$ cat src/rtl/transmission_map_estimator_p_if.sv
// Bundle of handshake, configuration and result signals of the
// transmission-map estimator.
//   master : upstream/window side (drives window, cfg, out_ready)
//   slave  : the estimator itself
// Signals:
//   win_i/in_valid/in_ready        3x3 window transfer
//   cfg_load/a_i/w_i/edge_th_i/mode_i  runtime configuration strobe + data
//   out_valid/out_ready            result transfer
//   tx_inv/dark_out/edge_out       result payload
interface transmission_map_estimator_p_if #(
  parameter int DATA_W = 8,
  parameter int CH     = 3,
  parameter int FRAC   = 8,
  parameter int TX_W   = 12
) ();
  logic [9*CH*DATA_W-1:0] win_i;
  logic                   in_valid;
  logic                   in_ready;
  logic                   cfg_load;
  logic [CH*DATA_W-1:0]   a_i;
  logic [4:0]             w_i;
  logic [DATA_W+2:0]      edge_th_i;
  logic                   mode_i;
  logic                   out_valid;
  logic                   out_ready;
  logic [TX_W-1:0]        tx_inv;
  logic [DATA_W-1:0]      dark_out;
  logic                   edge_out;

  modport master (
    output win_i, in_valid, cfg_load, a_i, w_i, edge_th_i, mode_i, out_ready,
    input  in_ready, out_valid, tx_inv, dark_out, edge_out
  );

  modport slave (
    input  win_i, in_valid, cfg_load, a_i, w_i, edge_th_i, mode_i, out_ready,
    output in_ready, out_valid, tx_inv, dark_out, edge_out
  );
endinterface

$ cat src/rtl/transmission_map_estimator_p.sv
// Transmission-map estimator: takes one 3x3 multi-channel window per
// transaction, classifies it as edge/flat with a per-channel Sobel magnitude,
// picks the edge-aware dark value and computes 1/t = (D<<FRAC)/num with a
// restoring divider (one quotient bit per cycle).
// Ports:
//   clk    rising-edge clock
//   rst_n  asynchronous active-low reset
//   bus    slave side of transmission_map_estimator_p_if (window in,
//          configuration, result out; valid/ready on both sides)
module transmission_map_estimator_p #(
  parameter int DATA_W = 8,
  parameter int CH     = 3,
  parameter int FRAC   = 8,
  parameter int TX_W   = 12
) (
  input logic clk,
  input logic rst_n,
  transmission_map_estimator_p_if.slave bus
);
  localparam int ITER  = FRAC + 5;
  localparam int DW5   = DATA_W + 5;
  localparam int NW    = DW5 + FRAC;
  localparam int MAG_W = DATA_W + 3;
  localparam int WIN_W = 9 * CH * DATA_W;
  localparam int CNT_W = $clog2(ITER);
  localparam int QW    = (ITER > TX_W) ? ITER : TX_W;

  typedef enum logic [1:0] {IDLE, CALC, DIV, DONE} state_t;

  state_t state_q, state_d;

  // Configuration registers (live values, snapshotted at acceptance).
  logic [CH*DATA_W-1:0] a_cfg;
  logic [4:0]           w_cfg;
  logic [MAG_W-1:0]     th_cfg;
  logic                 mode_cfg;

  // Per-transaction snapshot and datapath state.
  logic [WIN_W-1:0]     win_q;
  logic [DATA_W-1:0]    a_min_q;
  logic [4:0]           w_q;
  logic [MAG_W-1:0]     th_q;
  logic                 is_edge_q, azero_q;
  logic [DATA_W-1:0]    dark_q;
  logic [DW5-1:0]       num_q, rem_q;
  logic [ITER-1:0]      quo_q;
  logic [CNT_W-1:0]     cnt_q;

  logic [DATA_W-1:0]    a_min, centre_min, all_min, dark_c;
  logic                 is_edge_c;
  logic [DW5-1:0]       d_c, wd_c, floor_c, num_c;
  logic [NW-1:0]        dvd_c;
  logic [DW5:0]         trial;
  logic                 ge;
  logic [DW5-1:0]       rem_nxt;
  logic [ITER-1:0]      quo_nxt;
  logic [QW-1:0]        q_ext;
  logic [TX_W-1:0]      tx_c;
  logic                 div_last;

  function automatic logic [DATA_W-1:0] px(input logic [WIN_W-1:0] w,
                                           input int k, input int c);
    return w[(k*CH+c)*DATA_W +: DATA_W];
  endfunction

  // 1-2-1 weighted sum of three samples.
  function automatic logic [DATA_W+1:0] wsum(input logic [DATA_W-1:0] a, b, c);
    return {2'b00, a} + {1'b0, b, 1'b0} + {2'b00, c};
  endfunction

  function automatic logic [DATA_W+1:0] absdiff(input logic [DATA_W+1:0] a, b);
    return (a >= b) ? a - b : b - a;
  endfunction

  // |gx| + |gy| for one channel; each term is at most 4*max, so the sum
  // fits in DATA_W+3 bits.
  function automatic logic [MAG_W-1:0] sobel_mag(input logic [WIN_W-1:0] w,
                                                 input int c);
    logic [DATA_W+1:0] gx_p, gx_n, gy_p, gy_n;
    gx_p = wsum(px(w, 2, c), px(w, 5, c), px(w, 8, c));
    gx_n = wsum(px(w, 0, c), px(w, 3, c), px(w, 6, c));
    gy_p = wsum(px(w, 6, c), px(w, 7, c), px(w, 8, c));
    gy_n = wsum(px(w, 0, c), px(w, 1, c), px(w, 2, c));
    return {1'b0, absdiff(gx_p, gx_n)} + {1'b0, absdiff(gy_p, gy_n)};
  endfunction

  // Configuration capture; cfg_load is honoured in every state.
  always_ff @(posedge clk or negedge rst_n) begin
    // NOTE: sequential state uses non-blocking assignments so every register
    // samples the pre-edge values of its sources.
    if (!rst_n) begin
      a_cfg    <= '1;
      w_cfg    <= '0;
      th_cfg   <= '1;
      mode_cfg <= 1'b0;
    end else if (bus.cfg_load) begin
      a_cfg    <= bus.a_i;
      w_cfg    <= bus.w_i;
      th_cfg   <= bus.edge_th_i;
      mode_cfg <= bus.mode_i;
    end
  end

  // A_min from the live configuration; gray mode uses channel 0 only.
  always_comb begin
    // NOTE: every always_comb output gets a default first so no path
    // leaves it unassigned (which would infer a latch).
    a_min = a_cfg[0 +: DATA_W];
    if (!mode_cfg) begin
      for (int c = 1; c < CH; c++) begin
        if (a_cfg[c*DATA_W +: DATA_W] < a_min) a_min = a_cfg[c*DATA_W +: DATA_W];
      end
    end
  end

  // Edge classification and dark value from the registered window.
  always_comb begin
    is_edge_c  = 1'b0;
    centre_min = '1;
    all_min    = '1;
    for (int c = 0; c < CH; c++) begin
      if (sobel_mag(win_q, c) > th_q) is_edge_c = 1'b1;
      if (px(win_q, 4, c) < centre_min) centre_min = px(win_q, 4, c);
      for (int k = 0; k < 9; k++) begin
        if (px(win_q, k, c) < all_min) all_min = px(win_q, k, c);
      end
    end
    dark_c = is_edge_c ? centre_min : all_min;
  end

  // Denominator with the t >= 1/16 floor.
  always_comb begin
    d_c     = {a_min_q, 5'b00000};
    wd_c    = DW5'(w_q) * DW5'(dark_c);
    floor_c = d_c >> 4;
    num_c   = d_c - wd_c;
    if ((wd_c >= d_c) || (num_c < floor_c)) num_c = floor_c;
    dvd_c   = NW'(d_c) << FRAC;
  end

  // One restoring-division step. The top NW-ITER dividend bits seed the
  // remainder; since q < 2^ITER they are always below num.
  always_comb begin
    trial    = {rem_q, quo_q[ITER-1]};
    ge       = trial >= {1'b0, num_q};
    rem_nxt  = ge ? DW5'(trial - {1'b0, num_q}) : trial[DW5-1:0];
    quo_nxt  = {quo_q[ITER-2:0], ge};
    q_ext    = QW'(quo_nxt);
    div_last = (cnt_q == CNT_W'(ITER - 1));
    if (azero_q)                          tx_c = TX_W'(1) << FRAC;
    else if (q_ext > QW'({TX_W{1'b1}}))   tx_c = '1;
    else                                  tx_c = q_ext[TX_W-1:0];
  end

  always_ff @(posedge clk or negedge rst_n) begin
    if (!rst_n) state_q <= IDLE;
    else        state_q <= state_d;
  end

  always_comb begin
    state_d = state_q;
    unique case (state_q)
      IDLE: if (bus.in_valid)  state_d = CALC;
      CALC:                    state_d = DIV;
      DIV:  if (div_last)      state_d = DONE;
      DONE: if (bus.out_ready) state_d = IDLE;
      default:                 state_d = IDLE;
    endcase
  end

  assign bus.in_ready  = (state_q == IDLE);
  assign bus.out_valid = (state_q == DONE);

  always_ff @(posedge clk or negedge rst_n) begin
    // NOTE: the window and snapshot registers are reset as well, so an
    // aborted transaction leaves no stale operand behind.
    if (!rst_n) begin
      win_q        <= '0;
      a_min_q      <= '0;
      w_q          <= '0;
      th_q         <= '0;
      is_edge_q    <= 1'b0;
      azero_q      <= 1'b0;
      dark_q       <= '0;
      num_q        <= '0;
      rem_q        <= '0;
      quo_q        <= '0;
      cnt_q        <= '0;
      bus.tx_inv   <= '0;
      bus.dark_out <= '0;
      bus.edge_out <= 1'b0;
    end else begin
      unique case (state_q)
        IDLE: if (bus.in_valid) begin
          win_q   <= bus.win_i;
          a_min_q <= a_min;
          w_q     <= w_cfg;
          th_q    <= th_cfg;
        end
        CALC: begin
          is_edge_q <= is_edge_c;
          dark_q    <= dark_c;
          num_q     <= num_c;
          azero_q   <= (a_min_q == '0);
          rem_q     <= dvd_c[NW-1:ITER];
          quo_q     <= dvd_c[ITER-1:0];
          cnt_q     <= '0;
        end
        DIV: begin
          rem_q <= rem_nxt;
          quo_q <= quo_nxt;
          cnt_q <= cnt_q + CNT_W'(1);
          // Result registers load with the final quotient bit included.
          if (div_last) begin
            bus.tx_inv   <= tx_c;
            bus.dark_out <= dark_q;
            bus.edge_out <= is_edge_q;
          end
        end
        default: ;
      endcase
    end
  end
endmodule
$ cat src/flat_wrapper.sv
// flat-port wrapper written by rule: the top's interface ports become plain ports
module transmission_map_estimator_p_flat 
#(
  parameter int DATA_W = 8,
  parameter int CH     = 3,
  parameter int FRAC   = 8,
  parameter int TX_W   = 12
)
  (clk, rst_n, bus_win_i, bus_in_valid, bus_cfg_load, bus_a_i, bus_w_i, bus_edge_th_i, bus_mode_i, bus_out_ready, bus_in_ready, bus_out_valid, bus_tx_inv, bus_dark_out, bus_edge_out);
  transmission_map_estimator_p_if #(.DATA_W(DATA_W), .CH(CH), .FRAC(FRAC), .TX_W(TX_W)) bus_i ();
  input logic clk;
  input logic rst_n;
  input wire logic [$bits(bus_i.win_i)-1:0] bus_win_i;
  input wire logic [$bits(bus_i.in_valid)-1:0] bus_in_valid;
  input wire logic [$bits(bus_i.cfg_load)-1:0] bus_cfg_load;
  input wire logic [$bits(bus_i.a_i)-1:0] bus_a_i;
  input wire logic [$bits(bus_i.w_i)-1:0] bus_w_i;
  input wire logic [$bits(bus_i.edge_th_i)-1:0] bus_edge_th_i;
  input wire logic [$bits(bus_i.mode_i)-1:0] bus_mode_i;
  input wire logic [$bits(bus_i.out_ready)-1:0] bus_out_ready;
  output wire logic [$bits(bus_i.in_ready)-1:0] bus_in_ready;
  output wire logic [$bits(bus_i.out_valid)-1:0] bus_out_valid;
  output wire logic [$bits(bus_i.tx_inv)-1:0] bus_tx_inv;
  output wire logic [$bits(bus_i.dark_out)-1:0] bus_dark_out;
  output wire logic [$bits(bus_i.edge_out)-1:0] bus_edge_out;
  assign bus_i.win_i = bus_win_i;
  assign bus_i.in_valid = bus_in_valid;
  assign bus_i.cfg_load = bus_cfg_load;
  assign bus_i.a_i = bus_a_i;
  assign bus_i.w_i = bus_w_i;
  assign bus_i.edge_th_i = bus_edge_th_i;
  assign bus_i.mode_i = bus_mode_i;
  assign bus_i.out_ready = bus_out_ready;
  assign bus_in_ready = bus_i.in_ready;
  assign bus_out_valid = bus_i.out_valid;
  assign bus_tx_inv = bus_i.tx_inv;
  assign bus_dark_out = bus_i.dark_out;
  assign bus_edge_out = bus_i.edge_out;
  transmission_map_estimator_p #(.DATA_W(DATA_W), .CH(CH), .FRAC(FRAC), .TX_W(TX_W)) u_core (.clk(clk), .rst_n(rst_n), .bus(bus_i));
endmodule
$ cat config.mk
export PLATFORM = asap7
export DESIGN_NAME = transmission_map_estimator_p_flat
export DESIGN_NICKNAME = d
export VERILOG_FILES = /design/src/rtl/transmission_map_estimator_p_if.sv /design/src/rtl/transmission_map_estimator_p.sv /design/src/flat_wrapper.sv
export SDC_FILE = /design/constraint.sdc
export NUM_CORES = 2
export LEC_CHECK = 0
export CORE_MARGIN = 1.5
export CORE_UTILIZATION = 55
export CORNER = TC
export CTS_CLUSTER_DIAMETER = 40
export DETAILED_ROUTE_END_ITERATION = 10
export DONT_BUFFER_PORTS = 1
export PLACE_DENSITY = 0.77
export SLEW_MARGIN = 20
export SYNTH_ARGS = -nofsm -noshare
export SYNTH_HDL_FRONTEND = slang
export SYNTH_SLANG_ARGS = --single-unit
export TNS_END_PERCENT = 5
$ cat constraint.sdc
# times in ps, capacitances in fF
create_clock -name clk -period 5370 [get_ports clk]
set_input_delay 268.5 -clock clk [delete_from_list [all_inputs] [get_ports clk]]
set_output_delay 268.5 -clock clk [all_outputs]
set_load 2 [all_outputs]
==> results.md <==
GRT:
- The largest net degree at the start of global routing is 148.
- The total overflow reported by the global router is 0.
- For this run, global-route usage on M2 was measured as 29.9%.
- The first global-routing pass estimated 20.0 mm of wire.
- The fraction of M3 tracks used by global routing is 26.1%.
- Global routing used 3.67% of the available M4 tracks.
- The global router's overall resource usage is 12.9%.
- After global routing, the most crowded layer is M2.
- The number of global-route vias before repair is 36100.

Setup path:
- At the worst endpoint, the arrival time is 5346 ps.
- The startpoint kind of the worst setup timing path is a flop.
- The most prevalent standard cell on the critical path is OA211x2.
- For the worst setup path, the data required time is 5460 ps.
- The critical path is of the reg -> reg type.
- The cell with the biggest individual delay on the critical path is DFFASRHQNx1.
- For this run, the slowest stage of the critical path takes 79 ps.
- The worst-path maximum fanout is 18.
- The kind of end point of the critical path is a flop.

STA:
- Measured against its own limit, the worst slew margin works out to 18.9%.
- The top achievable clock speed is 0.190 GHz.
- Subtracting the final worst setup slack from the clock period gives 5257 ps.
- At the pin with the least slew margin, the transition time is 259 ps.
- The total count of max-transition violations in the final report is 0.
- The setup TNS is 0 ps.
- The post-route fraction of the period consumed by the critical path is 97.9%.
- Clock skew on the completed layout was measured at 10.3 ps.
- Setup violations remaining at the end of the flow were counted as 0.
- The hold violation count in the final report is 0.
- Setup repair after global routing left no endpoint under its margin.

Place:
- The count of buffers from port buffering is 0.
- After legalization and detailed placement, the total HPWL measured 10.8 mm.
- Routability-driven placement finished with a final weighted congestion of 0.630.

Die:
- The I/O pin total is 285.
- In this run the horizontal extent of the chip is 34.7 microns.
- For this configuration, the core starts out at a cell density of 55.3%.
- The die area is 1210 sq um.
- The core region is 1000 sq um.
- The die extent in y is 34.7 microns.
- The floorplan has 117 rows.

Job:
- The count of max-cap constraint violations is 0.

Drt:
- The antenna violation net count after detailed routing is 0.
- Wire segments on M4 add up to 1.98 mm in the final route.
- The via count is 41200.
- For this block, wires on M2 add up to 4.29 mm.
- Summed over all layers, the routed wires come to 13.4 mm.
- The via count normalized by instance count is 8.40.
- The pre-antenna-repair detailed-routing pass consisted of 4 iterations.
- The average detailed-routed wire length per instance is 2.73 microns.
- Summed over all nets, wire length on M3 after detailed routing comes to 6.49 mm.
- The initial detailed-routing violation count is 1025.
- The remaining design rule violation count is 0.

Synth:
- The flop and latch count out of synthesis is 355.
- The count of distinct cell types in the synthesized netlist is 58.
- For this run, the number of Yosys warnings is 1.
- The number of standard cells after synthesis is 4358.
- The synthesized area divided by synthesized cell count is 0.127 sq um.
- The mapped netlist covers 554 sq um.
- The fraction of registers with async set/reset is 100%.
- The sequential-to-total area share from yosys stat is 24.3%.
- The most instantiated flip-flop cell in the synthesis netlist is DFFASRHQNx1.

Final layout:
- Leaving out fill and tap cells, the most frequent cell in the layout is AO21x1.
- Across the whole layout, storage elements account for 135 sq um.
- The post-synthesis to final-layout area growth is 4.57%.
- Counting the fill cells in the layout gives 5382.
- The post-route netlist has 31.5% of its cells at a drive strength greater than 1.
- The total inserted antenna cells is 0.
- The library cells used most frequently in the layout, excluding fill and tap cells, are AO21x1 (568), INVx1 (522), AND2x2 (383), DFFASRHQNx1 (355), TIEHIx1 (355).
- The post-layout net count is 5063.
- In the final layout, the multi-input gates occupy 379 sq um.

Hold path:
- The tightest min-delay check is of the reg -> reg type.

CTS:
- The number of levels in the clock H-tree is 1.
- The number of buffers inserted during clock tree synthesis is 24.
- The insertion delay to the later sink of the worst-skew pair is 103 ps.
- TritonCTS built the clock tree.
- The register clock-pin slew on the reported worst setup and hold paths is 18 ps.
- The tree is rooted in a BUFx8.
- The maximum buffer depth of the clock tree is 3.
- The count of clock tree sinks is 355.
- Hold repair after CTS inserted 0 buffers.

Outcome:
- The run finished with clean final reports.
metal layers:
metal	share of wire (%)	up-vias
M3	49	3180
M1	-	14700
M6	0	0
M2	32	23000
M7	0	-
M4	15	331
M5	4.5	4
synth_stat cells (7+ instances only):
library cell    n  area (sq um)
INVx2           7         0.408
OR5x1           9          1.05
BUFx6f         21          3.06
AO221x1        50          7.29
NOR2x1        207          18.1
NAND2x1       246          21.5
AOI22x1        31          4.52
AOI221x1       26          5.31
XOR2x2         34          5.45
DFFASRHQNx1   355           135
OR3x1         122          10.7
AND2x2        383          33.5
AO211x2        43          10.0
FAx1          208          42.5
MAJx2         239          31.4
OA211x2       134          15.6
OA22x2         13          1.90
AOI21x1        89          10.4
OA31x2         19          4.16
AOI211x1       27          4.72
BUFx2         141          10.3
NOR3x1          9          1.44
BUFx4f          7         0.816
INVx1         522          22.8
OA21x2        166          16.9
NAND3x1        22          3.53
OR2x2          79          6.91
OR4x1          43          4.39
AND3x1         84          7.35
AND5x1         12          1.40
AO21x1        569          49.8
AND4x1         35          3.57
XNOR2x2       178          28.5
BUFx3          30          2.62
AO22x1         27          3.54
AO31x2         10          2.33
OAI22x1        13          1.90
AO32x1         19          2.22
OAI21x1        79          9.21
registers in the layout, summed over array words and instances, names as in the netlist:
name,count
u_core.a_cfg,24
u_core.a_min_q,8
u_core.azero_q,1
u_core.bus.dark_out,8
u_core.bus.edge_out,1
u_core.bus.tx_inv,12
u_core.cnt_q,4
u_core.dark_q,8
u_core.is_edge_q,1
u_core.mode_cfg,1
u_core.num_q,13
u_core.quo_q,13
u_core.rem_q,13
u_core.state_q,2
u_core.th_cfg,10
u_core.th_q,10
u_core.w_cfg,5
u_core.w_q,5
u_core.win_q,216
through the flow:
step | utilization (%) | hold WS [ps] | setup WS, ps | area [sq um] | std cells
after floorplan | - | 56.2 | 545 | 569 | 4712
after global placement | 56.5 | 58.1 | 117 | 565 | 4846
after CTS | 57.5 | 58.6 | 55.5 | 576 | 4889
final | 57.9 | 57.8 | 113 | 579 | 4903
after global routing | 57.9 | 60.3 | 1.86 | 579 | 4903
after detailed placement | 56.5 | 59.1 | 73.3 | 565 | 4846
what timing repair did:
item                                    in CTS  in global routing
setup buffers                                0                  9
endpoints found under the setup margin       0                 13
resized for setup                            0                  4
critical path, delay by kind of cell (launching register included):
kind                       cells  cell delay, ps
DFF                            1              79
and+or+nand+nor               27            1047
adders and majority gates     13             493
xor gates and xnor gates       5             165
buffers and inverters         13             349
AOI/OAI and AO/OA             75            3050
layout make-up:
| type | count | area share (%) |
|---|---|---|
| clock buffer | 30 | 1.42 |
| clock inverter | 13 | 0.423 |
| inverter | 529 | 4.01 |
| multi-input combinational | 3273 | 65.5 |
| sequential | 355 | 23.2 |
| tap | 293 | 1.47 |
| tie | 355 | 2.68 |
| timing repair buffer | 55 | 1.30 |
final timing paths:
check	endpoint	cells after the start	start	slack [ps]
worst max-delay path	u_core.num_q[7]	133	u_core.win_q[28]	113
max in group asynchronous	u_core.th_cfg[5]	1	rst_n	4937
worst min-delay path	u_core.bus.tx_inv[8]	1	u_core.bus.tx_inv[8]	58
min in group asynchronous	u_core.win_q[113]	0	rst_n	146
worst min register to register	u_core.bus.tx_inv[8]	1	u_core.bus.tx_inv[8]	58
worst max register to register	u_core.num_q[7]	133	u_core.win_q[28]	113
logic make-up (layout without fill, tap and decap cells):
| family | count (synthesis) | in the layout | synth area share (%) |
|---|---|---|---|
| compound gates | 1344 | 1344 | 27.9 |
| xor+xnor | 217 | 217 | 6.30 |
| fa+ha+maj | 447 | 447 | 13.3 |
| buf+inv | 729 | 627 | 7.27 |
| flops | 355 | 355 | 24.3 |
| other cells | 1 | 355 | 0.00790 |
| simple gates | 1265 | 1265 | 20.9 |
Power is not shown: default switching activity piles up to over one toggle a cycle in this logic, so the estimate is an artifact.
